===== src/rtl/mux_scan_n.sv =====
// N-channel, W-bit registered multiplexer with manual select and round-robin auto-scan.
// Define MUX_SCAN_MASK_EN to add the per-channel enable mask port ena_mask.
module mux_scan_n #(
  parameter  int N     = 8,
  parameter  int W     = 1,
  parameter  int DWELL = 1,
  localparam int SELW  = $clog2(N)
) (
  input  logic            clk,
  input  logic            rstn,
  input  logic [N*W-1:0]  d,
  input  logic [SELW-1:0] sel,
  input  logic            auto,
  input  logic            hold,
`ifdef MUX_SCAN_MASK_EN
  input  logic [N-1:0]    ena_mask,
`endif
  output logic [W-1:0]    o,
  output logic [SELW-1:0] ch,
  output logic            stb
);

  localparam int CW = $clog2(DWELL) + 1;

  typedef enum logic {MAN, SCAN} state_e;

  state_e          state_q;
  logic [CW-1:0]   cnt_q, cnt_d, cntCur;
  logic [SELW-1:0] ch_q, nxt_d, adv, cand, srcCh;
  logic [W-1:0]    o_q, o_d;
  logic            stb_q;
  logic            advFound;
  logic [N-1:0]    en;

`ifdef MUX_SCAN_MASK_EN
  assign en = ena_mask;
`else
  assign en = '1;
`endif

  // Next enabled channel in wrap order, searching at most N-1 steps past ch.
  always_comb begin
    adv      = ch_q;
    advFound = 1'b0;
    cand     = ch_q;
    for (int i = 1; i < N; i++) begin
      cand = (cand == SELW'(N - 1)) ? '0 : cand + SELW'(1);
      if (!advFound && en[cand]) begin
        adv      = cand;
        advFound = 1'b1;
      end
    end
  end

  always_comb begin
    nxt_d  = ch_q;
    cnt_d  = cnt_q;
    cntCur = (state_q == SCAN) ? cnt_q : '0;
    if (auto) begin
      if (cntCur == CW'(DWELL - 1)) begin
        cnt_d = '0;
        nxt_d = adv;
      end else begin
        cnt_d = cntCur + CW'(1);
      end
    end else begin
      cnt_d = '0;
      if (int'(sel) < N) begin
        nxt_d = sel;
      end
    end
  end

  // While held, o keeps following the live data of the frozen channel.
  assign srcCh = hold ? ch_q : nxt_d;

  always_comb begin
    o_d = '0;
    for (int k = 0; k < N; k++) begin
      if (SELW'(k) == srcCh && en[k]) begin
        o_d = d[k*W +: W];
      end
    end
  end

  always_ff @(posedge clk or negedge rstn) begin
    if (!rstn) begin
      state_q <= MAN;
      cnt_q   <= '0;
      ch_q    <= '0;
      o_q     <= '0;
      stb_q   <= 1'b0;
    end else if (hold) begin
      o_q   <= o_d;
      stb_q <= 1'b0;
    end else begin
      state_q <= auto ? SCAN : MAN;
      cnt_q   <= cnt_d;
      ch_q    <= nxt_d;
      o_q     <= o_d;
      stb_q   <= (nxt_d != ch_q);
    end
  end

  assign o   = o_q;
  assign ch  = ch_q;
  assign stb = stb_q;

endmodule


===== config.mk =====
export PLATFORM = asap7
export DESIGN_NAME = mux_scan_n
export DESIGN_NICKNAME = d
export VERILOG_FILES = /design/src/rtl/mux_scan_n.sv
export SDC_FILE = /design/constraint.sdc
export NUM_CORES = 1
export LEC_CHECK = 0
export BUFFER_PORTS_ARGS = -buffer_cell BUFx2_ASAP7_75t_R
export CAP_MARGIN = 20
export CORE_UTILIZATION = 50
export CORNER = BC
export DETAILED_ROUTE_END_ITERATION = 8
export PLACE_DENSITY = 0.78
export SLEW_MARGIN = 20
export SYNTH_ARGS = -nofsm -noshare
export SYNTH_HDL_FRONTEND = slang
export SYNTH_SLANG_ARGS = --single-unit

===== constraint.sdc =====
# times in ps, capacitances in fF
create_clock -name clk -period 218 [get_ports clk]
set_input_delay 10.9 -clock clk [delete_from_list [all_inputs] [get_ports clk]]
set_output_delay 10.9 -clock clk [all_outputs]
set_load 2 [all_outputs]

==> results.json, run 1 <==
{
  "worstPathArrival_ps": 202,
  "power_report.internal_total_w": 0.000113,
  "relative_contribution_of_sequential_cells_to_total_power_pct": 25.3,
  "period_needed_ps": 190,
  "status": "finished, final reports clean",
  "global_route.overflow_total": 0,
  "post-route-period-util_pct": 87.3,
  "track_usage_pct": 5.95,
  "synth_ff_type": "DFFASRHQNx1_ASAP7_75t_R",
  "antenna_cells": 0,
  "share_of_synthesized_registers_carrying_an_async_set_or_reset_pct": 100,
  "drt_pre_antenna_iters": 3,
  "series_of_cell_instances_along_the_critical_path": "OR4x1 > AO21x2 > AO22x1 > OA33x2 > NAND3x1",
  "final_layout_size_suffix_gt1_share_pct": 51.5,
  "final_hold_viol_count": 0,
  "ios": 20,
  "end_kind": "flop",
  "critical-path-top-delay-family": "compound AO/OA/AOI/OAI gates",
  "hold_path.class": "input pin to asynchronous set/reset pin",
  "setup_repair_after_global_routing_missed_its_margin": "no",
  "max_freq_ghz": 5.25,
  "design.die.area_sq_um": 38.5,
  "peakVddDrop_v": 0.00429,
  "timing.setup.tns_ps": 0,
  "num_vias": 672,
  "slowest_stage": "DFFASRHQNx1_ASAP7_75t_R",
  "postRouteAntennaNets": 0,
  "gp_routability_congestion": 0.505,
  "power.leakage_nw": 5.59,
  "final_cells": 127,
  "power.net_switching_w": 0.0000676,
  "slew_violations": 0,
  "timing.critical_path.from_type": "flop",
  "grt_start_max_net_pins": 17,
  "die_y_um": 6.20,
  "synth_common_cells": "INVx1_ASAP7_75t_R (12), NAND2x1_ASAP7_75t_R (10), OA211x2_ASAP7_75t_R (8), DFFASRHQNx1_ASAP7_75t_R (5)",
  "synth_largest_type_area_fraction_pct": 21.5,
  "synth.largest_area_cell": "DFFASRHQNx1_ASAP7_75t_R",
  "post_synth_inst_count": 71,
  "clkSlewWorstSetupHoldPaths_ps": 9,
  "drcViolationCount": 0,
  "cts_max_level": 1,
  "power.share.switching_pct": 37.3,
  "num-fill-cells": 105,
  "p_per_area_nw_per_um2": 16200,
  "floorplan.core_area_sq_um": 16.8,
  "worst_path_largest_cell_delay_ps": 57,
  "timing.critical_path.required_ps": 229,
  "synth.lib_cells_used.distinct": 26,
  "cts.root.buffer_cell": "BUFx2_ASAP7_75t_R",
  "count_leader_synth": "INVx1_ASAP7_75t_R",
  "timing.max_cap.violations": 0,
  "avgSynthCellArea_sq_um": 0.124,
  "tightestPinTransition_ps": 49.4,
  "clock_tree_from_tritoncts": "done",
  "dp_hpwl_um": 136,
  "cts_resized": 0,
  "synth-seq-cells": 5,
  "number_of_buffers_inserted_during_clock_tree_synthesis": 3,
  "port_buffers": 19,
  "synth.area.top_cells": "DFFASRHQNx1_ASAP7_75t_R (21%), OA211x2_ASAP7_75t_R (11%), NAND2x1_ASAP7_75t_R (9.9%)",
  "clockBufferDepth": 2,
  "final_net_count": 113,
  "die_width_um": 6.20,
  "worst_clock_skew_ps": 0.926,
  "per_cell_routed_wire_length_um": 1.20,
  "crit_path_max_fanout": 6,
  "critical_path.n_buffers_inverters": 0,
  "worst_slew_margin_relative_to_its_limit_pct": 84.6,
  "path_class": "flop to flop",
  "postCtsSetupRepairBufs": 0,
  "place_inst": 121,
  "design_power_total_w": 0.000181,
  "area.growth.synth_to_final_pct": 26.2,
  "floorplan.rows": 15,
  "clk-insertion-delay-late_ps": 26,
  "synth_sequential_area_ratio_pct": 21.5,
  "cts_num_sinks": 5,
  "global_route_wire_length_before_repair_um": 274,
  "route.detailed.vias_per_inst": 5.29,
  "drtIter0Drc": 3,
  "start_util_pct": 52.5,
  "pwr-share-clk_pct": 20.8,
  "timing.final.setup_violations": 0,
  "yosys_warnings": 1,
  "combPwrFrac_pct": 54.0,
  "postRouteWirelength_um": 153,
  "grt_pass1_vias": 690,
  "netlist_area_sq_um": 8.84
}
per-layer routing:
layer	GRT usage (%)	wire length (um)
M7	0	0
M6	0	0
M5	3.00	8
M4	3.40	19
M3	12.1	75
M2	10.7	49
flip-flops by register name, summed over array words and instances (netlist names):
signal and cells:
ch 3, o 1, stb 1
worst paths after layout:
check                           cells after the start  slack (ps)  start  endpoint
worst max-delay path                                5          28  ch[0]         o
worst min-delay path                                3           2   rstn       stb
worst max register to register                      5          28  ch[0]         o
worst min register to register                      4          83  ch[1]     ch[1]
max in group asynchronous                           3         205   rstn     ch[0]
min in group clk                                    2          12   hold       stb
area by class of cell:
type	instances	area [sq um]	area share, %
multi-input cells	46	5.47	49.0
repair buffers	24	1.79	16.1
flip-flops and latches	5	1.90	17.0
inverters	13	0.612	5.49
clock buffers	4	0.292	2.61
well taps	30	0.875	7.84
tie cells	5	0.219	1.96
power by group through the flow:
stage	logic (W)	clock network (W)	registers, W
after floorplan	0.0000820	0	0.0000454
after global routing	0.000103	0.0000395	0.0000460
final	0.0000977	0.0000376	0.0000457
after CTS	0.0000982	0.0000378	0.0000458
after detailed placement	0.0000972	0	0.0000463
after global placement	0.0000963	0	0.0000464
placed cells by master, fill, tap and decap left out:
cell,instances
NAND2x1_ASAP7_75t_R,10
OA21x2_ASAP7_75t_R,3
OA211x2_ASAP7_75t_R,8
BUFx3_ASAP7_75t_R,3
NAND3x1_ASAP7_75t_R,1
AOI211x1_ASAP7_75t_R,4
XOR2x2_ASAP7_75t_R,3
INVx1_ASAP7_75t_R,12
NAND2x2_ASAP7_75t_R,1
TIEHIx1_ASAP7_75t_R,5
OR4x2_ASAP7_75t_R,1
OA33x2_ASAP7_75t_R,1
AO211x2_ASAP7_75t_R,1
INVx4_ASAP7_75t_R,1
AO22x1_ASAP7_75t_R,1
OR3x2_ASAP7_75t_R,1
AO21x2_ASAP7_75t_R,1
AND4x1_ASAP7_75t_R,1
DFFASRHQNx1_ASAP7_75t_R,5
NOR2x1_ASAP7_75t_R,1
OR4x1_ASAP7_75t_R,2
OAI21x1_ASAP7_75t_R,3
BUFx2_ASAP7_75t_R,25
AO21x1_ASAP7_75t_R,1
AOI21x1_ASAP7_75t_R,1
OR2x2_ASAP7_75t_R,1
logic make-up (layout without fill, tap and decap cells):
kind of cell	count (synthesis)	after routing	synth area share (%)
buffers and inverters	19	41	16.2
other	1	5	0.495
AND/OR/NAND/NOR	19	19	21.3
XOR/XNOR	3	3	5.45
flip-flops	5	5	21.5
AO/OA/AOI/OAI	24	24	35.1
worst min-delay path: stages:
cell               delay, ps
BUFx2_ASAP7_75t_R         10
BUFx2_ASAP7_75t_R         11
BUFx2_ASAP7_75t_R         16
stage by stage:
| step | cell area, sq um | hold WS, ps | setup WS, ps | util, % |
|---|---|---|---|---|
| after floorplan | 9.01 | -6.00 | 36.5 | - |
| after global placement | 10.7 | 10.5 | 31.9 | 63.6 |
| after detailed placement | 10.7 | 10.7 | 29.4 | 63.6 |
| after CTS | 11.2 | 1.96 | 27.6 | 66.2 |
| after global routing | 11.2 | 1.82 | 24.4 | 66.2 |
| final | 11.2 | 2.43 | 27.7 | 66.2 |
repair_timing:
action                                  CTS  global route
hold endpoints to repair                  5             0
hold buffers                              2             0
endpoints found under the setup margin    0             0
(Power assumes the default switching activity.)
==> run 2, diff against run 1 <==
--- a/config.mk
+++ b/config.mk
@@ -5,12 +5,14 @@
 export SDC_FILE = /design/constraint.sdc
 export NUM_CORES = 1
 export LEC_CHECK = 0
+export ABC_AREA = 1
 export BUFFER_PORTS_ARGS = -buffer_cell BUFx2_ASAP7_75t_R
 export CAP_MARGIN = 20
-export CORE_UTILIZATION = 50
+export CORE_AREA = 1 1 5.1 5.3
 export CORNER = BC
 export DETAILED_ROUTE_END_ITERATION = 8
-export PLACE_DENSITY = 0.78
+export DIE_AREA = 0 0 6.1 6.3
+export PLACE_DENSITY = 0.75
 export SLEW_MARGIN = 20
 export SYNTH_ARGS = -nofsm -noshare
 export SYNTH_HDL_FRONTEND = slang
==> run 2 against run 1 <==
Effect of this change: die area fell by 0.12%; via count fell by 15%; global-route usage fell by 1.5 points; setup slack improved by 10 ps; count of clock-buffer cells in the layout did not move; largest cell class unchanged; highest routed layer unchanged.
==> results.json, run 2 <==
{
  "synth_comb_area_leader": "compound AO/OA/AOI/OAI gates",
  "design_power_total_w": 0.000174,
  "layout.cell_area.non_filler_sq_um": 10.4,
  "grt.m2_usage_pct": 7.76,
  "grt.m4_usage_pct": 2.98,
  "cts_resized": 0,
  "worst-r2r-cell-count": 7,
  "global_route_wire_length_before_repair_um": 210,
  "path_class": "flop to flop",
  "design.die.area_sq_um": 38.4,
  "synth_compound_gate_area_share_pct": 28.5,
  "postRouteWirelength_um": 124,
  "timing.final.setup_violations": 0,
  "floorplan.core_area_sq_um": 16.4,
  "combPwrFrac_pct": 51.0,
  "slew_violations": 0,
  "relative_contribution_of_sequential_cells_to_total_power_pct": 26.9,
  "final_net_count": 107,
  "synth-seq-cells": 5,
  "gp_routability_congestion": 0.474,
  "drt_pre_antenna_iters": 1,
  "clkSlewWorstSetupHoldPaths_ps": 9,
  "netlist_area_sq_um": 7.71,
  "period_needed_ps": 180,
  "port_buffers": 19,
  "crit_path_max_fanout": 7,
  "avgSynthCellArea_sq_um": 0.122,
  "power.leakage_nw": 5.50,
  "placement_stage_cell_area_sq_um": 9.86,
  "clock_tree_from_tritoncts": "done",
  "power_report.internal_total_w": 0.000106,
  "ios": 20,
  "pwr-share-clk_pct": 22.0,
  "number_of_buffers_inserted_during_clock_tree_synthesis": 3,
  "clockBufferDepth": 2,
  "final_hold_viol_count": 0,
  "grt_start_max_net_pins": 8,
  "start_util_pct": 47.0,
  "clk-insertion-delay-late_ps": 26,
  "timing.max_cap.violations": 0,
  "grt_pass1_vias": 581,
  "m3_usage_pct": 8.54,
  "count_leader_synth": "AOI21x1_ASAP7_75t_R",
  "share_of_synthesized_registers_carrying_an_async_set_or_reset_pct": 100,
  "num_vias": 568,
  "seq_area_sq_um": 1.90,
  "drcViolationCount": 0,
  "postCtsSetupRepairBufs": 0,
  "synth.largest_area_cell": "DFFASRHQNx1_ASAP7_75t_R",
  "fin_ws_ps": 37.7,
  "hold_path.class": "input pin to asynchronous set/reset pin",
  "synth.lib_cells_used.distinct": 17,
  "end_kind": "flop",
  "startpoint_of_the_lowest_slack_register_to_register_path": "ch[0]",
  "max_freq_ghz": 5.55,
  "grt_most_used_layer": "M3",
  "track_usage_pct": 4.41,
  "worst_clock_skew_ps": 1.16,
  "post_synth_inst_count": 63,
  "global_route.overflow_total": 0,
  "synth-adder-area-share_pct": 0,
  "final_layout_size_suffix_gt1_share_pct": 48.4,
  "ff2ff_setup_slack_ps": 38,
  "synth_ff_type": "DFFASRHQNx1_ASAP7_75t_R",
  "power.share.switching_pct": 39.0,
  "synth_largest_type_area_fraction_pct": 24.6,
  "multi_input_area_sq_um": 4.77,
  "tightestPinTransition_ps": 59.7,
  "area_share_of_xor_xnor_cells_in_the_synthesized_design_pct": 10.6,
  "power.net_switching_w": 0.0000680,
  "yosys_warnings": 1,
  "cts_num_sinks": 5,
  "drtIter0Drc": 0,
  "synth.area.top_cells": "DFFASRHQNx1_ASAP7_75t_R (25%), AOI21x1_ASAP7_75t_R (17%), OAI21x1_ASAP7_75t_R (11%)",
  "floorplan.rows": 15,
  "largest_reg_flops": 3,
  "dp_hpwl_um": 115,
  "cts_max_level": 1,
  "num-fill-cells": 95,
  "p_per_area_nw_per_um2": 16800,
  "timing.critical_path.from_type": "flop",
  "die_width_um": 6.10,
  "post-route-period-util_pct": 82.7,
  "synth_simple_gate_area_share_pct": 22.7,
  "timing.setup.tns_ps": 0,
  "die_y_um": 6.30,
  "synth_common_cells": "AOI21x1_ASAP7_75t_R (11), INVx1_ASAP7_75t_R (9), OAI21x1_ASAP7_75t_R (7), AND2x2_ASAP7_75t_R (6)",
  "setup_repair_after_global_routing_missed_its_margin": "no",
  "antenna_cells": 0,
  "route.detailed.vias_per_inst": 4.69,
  "worst_r2r_endpoint": "o",
  "layout.cells.most_common": "BUFx2_ASAP7_75t_R",
  "worstPathArrival_ps": 192,
  "worst_slew_margin_relative_to_its_limit_pct": 81.3,
  "postRouteAntennaNets": 0,
  "cts.root.buffer_cell": "BUFx2_ASAP7_75t_R",
  "synth_sequential_area_ratio_pct": 24.6,
  "area.growth.synth_to_final_pct": 34.4,
  "status": "finished, final reports clean",
  "peakVddDrop_v": 0.00455,
  "per_cell_routed_wire_length_um": 1.02,
  "layout_common_cells": "BUFx2_ASAP7_75t_R (26), AOI21x1_ASAP7_75t_R (11), INVx1_ASAP7_75t_R (9)",
  "dpl_worst_slack_ps": 41.1,
  "timing.critical_path.required_ps": 230
}
==> run 2: area by class of cell <==
| type | count | area share (%) |
|---|---|---|
| Timing Repair Buffer | 22 | 15.5 |
| Sequential cell | 5 | 18.3 |
| Inverter | 13 | 6.89 |
| Tap cell | 30 | 8.44 |
| Multi-Input combinational cell | 42 | 46.0 |
| Tie cell | 5 | 2.11 |
| Clock buffer | 4 | 2.81 |
==> run 2: worst max path at each step <==
stage,start,cells after the start,end
floorplan,ch[1],6,o
global placement,ch[0],7,o
detailed placement,ch[0],7,o
CTS,ch[0],7,o
global route,ch[0],7,o
finish,ch[0],7,o
==> run 2: what timing repair did <==
action	CTS	global route
hold buffers	3	0
endpoints found under the setup margin	0	0
endpoints found under the hold margin	6	0
==> run 2: layer usage <==
layer / routed length, um / vias to the layer above / part of all wire [%]
M2: 37 / 284 / 30
M5: 8 / 0 / 6.5
M4: 18 / 11 / 15
M7: 0 / - / 0
M6: 0 / 0 / 0
M1: - / 242 / -
M3: 60 / 31 / 48
==> run 2: cells by family (layout without fill, tap and decap cells) <==
logic type	count (synthesis)	in the layout
buf+inv	15	39
other cells	1	5
xor+xnor	5	5
simple gates	18	18
flops	5	5
compound gates	19	19
==> run 2: through the flow <==
stage / util [%] / hold slack (ps) / cells
final: 63.2 / 1.66 / 121
after floorplan: - / -6.00 / 67
after CTS: 63.2 / 1.86 / 121
after global placement: 60.1 / 12.0 / 114
after detailed placement: 60.1 / 11.9 / 114
after global routing: 63.2 / 1.98 / 121
==> run 2: power groups by stage <==
| stage | Clock, W | Combinational [W] | Sequential [W] |
|---|---|---|---|
| after floorplan | 0 | 0.0000757 | 0.0000446 |
| after global placement | 0 | 0.0000879 | 0.0000474 |
| after detailed placement | 0 | 0.0000881 | 0.0000477 |
| after CTS | 0.0000383 | 0.0000898 | 0.0000472 |
| after global routing | 0.0000396 | 0.0000929 | 0.0000475 |
| final | 0.0000384 | 0.0000890 | 0.0000470 |
==> run 2: worst max-delay path, stage by stage, from the launching register on <==
cell and delay (ps):
DFFASRHQNx1_ASAP7_75t_R 64, XOR2x2_ASAP7_75t_R 33, AOI21x1_ASAP7_75t_R 12, AO21x2_ASAP7_75t_R 20
INVx3_ASAP7_75t_R 6, AOI21x1_ASAP7_75t_R 10, NAND2x1_ASAP7_75t_R 11, NAND2x2_ASAP7_75t_R 10
==> run 3, diff against run 2 <==
==> constraint.sdc (replaced) <==
# times in ps, capacitances in fF
create_clock -name clk -period 180 [get_ports clk]
set_input_delay 9 -clock clk [delete_from_list [all_inputs] [get_ports clk]]
set_output_delay 9 -clock clk [all_outputs]
set_load 2 [all_outputs]
==> run 3 against run 2 <==
Effect of this change: highest routed layer unchanged; critical path depth fell by 1; sequential power is 14% higher; register-to-register slack got worse by 27 ps; critical endpoint unchanged; global-route usage is 0.81 points higher; flip-flop and latch count unchanged.
==> results.json, run 3 (synthesis gave the netlist of run 2 again) <==
{
  "status": "finished, final reports clean",
  "gp_routability_congestion": 0.475,
  "floorplan.core_area_sq_um": 16.4,
  "timing.max_cap.violations": 0,
  "timing.critical_path.required_ps": 193,
  "period_needed_ps": 169,
  "peakVddDrop_v": 0.00412,
  "multi_input_area_sq_um": 4.77,
  "cts.root.buffer_cell": "BUFx2_ASAP7_75t_R",
  "dp_hpwl_um": 118,
  "global_route.overflow_total": 0,
  "path_class": "flop to flop",
  "num_vias": 588,
  "fin_ws_ps": 10.8,
  "largest_reg_flops": 3,
  "hold_path.class": "input pin to flop",
  "area.growth.synth_to_final_pct": 36.5,
  "dpl_worst_slack_ps": 12.8,
  "drcViolationCount": 0,
  "worstPathArrival_ps": 182,
  "postRouteWirelength_um": 137,
  "post-route-period-util_pct": 94.0,
  "power.share.switching_pct": 39.2,
  "seq_area_sq_um": 1.90,
  "design.die.area_sq_um": 38.4,
  "num-fill-cells": 95,
  "critical_path.n_buffers_inverters": 0,
  "die_width_um": 6.10,
  "layout_common_cells": "BUFx2_ASAP7_75t_R (27), AOI21x1_ASAP7_75t_R (11), INVx1_ASAP7_75t_R (9)",
  "global_route_wire_length_before_repair_um": 248,
  "layout.cells.most_common": "BUFx2_ASAP7_75t_R",
  "worst_slew_margin_relative_to_its_limit_pct": 85.5,
  "ios": 20,
  "clk-insertion-delay-late_ps": 27,
  "power.net_switching_w": 0.0000842,
  "m3_usage_pct": 10.0,
  "slew_violations": 0,
  "cts_max_level": 1,
  "clockBufferDepth": 2,
  "floorplan.rows": 15,
  "grt.m4_usage_pct": 4.36,
  "grt_pass1_vias": 629,
  "antenna_cells": 0,
  "final_hold_viol_count": 0,
  "series_of_cell_instances_along_the_critical_path": "XOR2x2 > AOI21x1 > AO21x2 > AOI21x1 > NAND2x1 > NAND2x2",
  "grt_start_max_net_pins": 8,
  "p_per_area_nw_per_um2": 20400,
  "start_util_pct": 47.0,
  "number_of_buffers_inserted_during_clock_tree_synthesis": 3,
  "postCtsSetupRepairBufs": 0,
  "worst_path_largest_cell_delay_ps": 58,
  "die_y_um": 6.30,
  "per_cell_routed_wire_length_um": 1.11,
  "cts_num_sinks": 5,
  "worst_clock_skew_ps": 1.11,
  "max_freq_ghz": 5.91,
  "setup_repair_after_global_routing_missed_its_margin": "no",
  "power.leakage_nw": 5.61,
  "port_buffers": 19,
  "postRouteAntennaNets": 0,
  "clkSlewWorstSetupHoldPaths_ps": 10,
  "drtIter0Drc": 0,
  "relative_contribution_of_sequential_cells_to_total_power_pct": 25.1,
  "slowest_stage": "DFFASRHQNx1_ASAP7_75t_R",
  "end_kind": "flop",
  "route.detailed.vias_per_inst": 4.78,
  "drt_pre_antenna_iters": 1,
  "tightestPinTransition_ps": 46.3,
  "grt_most_used_layer": "M3",
  "grt.m2_usage_pct": 9.48,
  "track_usage_pct": 5.22,
  "clock_tree_from_tritoncts": "done",
  "combPwrFrac_pct": 52.8,
  "final_net_count": 109,
  "final_layout_size_suffix_gt1_share_pct": 49.5,
  "critical_path.most_common_cell": "AOI21x1_ASAP7_75t_R",
  "timing.setup.tns_ps": 0,
  "timing.final.setup_violations": 0,
  "pwr-share-clk_pct": 22.1,
  "power_report.internal_total_w": 0.000130,
  "timing.critical_path.from_type": "flop",
  "crit_path_max_fanout": 5,
  "critical-path-top-delay-family": "flip-flops"
}
run 3: cell count changes in the layout (fill, tap and decap cells not counted), sizes merged:
cell,before,now
BUF,26,28
run 3: layout make-up:
class / count / share of cell area [%]
inverter: 13 / 6.79
multi-input combinational: 42 / 45.3
timing repair buffer: 24 / 16.8
clock buffer: 4 / 2.77
tie: 5 / 2.08
sequential: 5 / 18.0
tap: 30 / 8.31
run 3: power groups by stage:
stage / clock network [W] / logic, W / registers, W
finish: 0.0000475 / 0.000113 / 0.0000538
global route: 0.0000500 / 0.000119 / 0.0000543
CTS: 0.0000479 / 0.000114 / 0.0000539
detailed placement: 0 / 0.000112 / 0.0000544
global placement: 0 / 0.000111 / 0.0000541
floorplan: 0 / 0.0000917 / 0.0000540
run 3: path summary, 6_finish.rpt:
kind | endpoint | slack (ps) | cells past startpoint | start
min in group asynchronous | ch[0] | 11 | 4 | rstn
setup reg to reg | o | 11 | 6 | ch[1]
max in group asynchronous | stb | 157 | 4 | rstn
hold reg to reg | stb | 72 | 3 | ch[2]
hold / removal | stb | 8 | 3 | hold
setup / recovery | o | 11 | 6 | ch[1]
run 3: what timing repair did:
action | CTS | global route
gates resized for setup | 0 | 0
endpoints found under the setup margin | 0 | 0
hold endpoints to repair | 6 | 0
hold buffers | 4 | 0
run 3: worst min-delay path: stages:
cell,delay [ps]
BUFx2_ASAP7_75t_R,10
BUFx2_ASAP7_75t_R,18
AOI21x1_ASAP7_75t_R,8
run 3: metrics by stage:
stage               total power (W)  utilization, %  cell area (sq um)  hold slack [ps]  std cells
floorplan                  0.000146               -               7.89            -7.90         67
global placement           0.000165            60.6               9.94             10.4        115
detailed placement         0.000166            60.6               9.94             10.7        115
CTS                        0.000216            64.2               10.5             7.70        123
global route               0.000223            64.2               10.5             7.56        123
finish                     0.000215            64.2               10.5             8.12        123
run 3: per-layer routing:
layer	vias up	wire [um]
M1	244	-
M2	302	42
M3	30	70
M4	12	17
M5	0	7
M6	0	0
M7	-	0
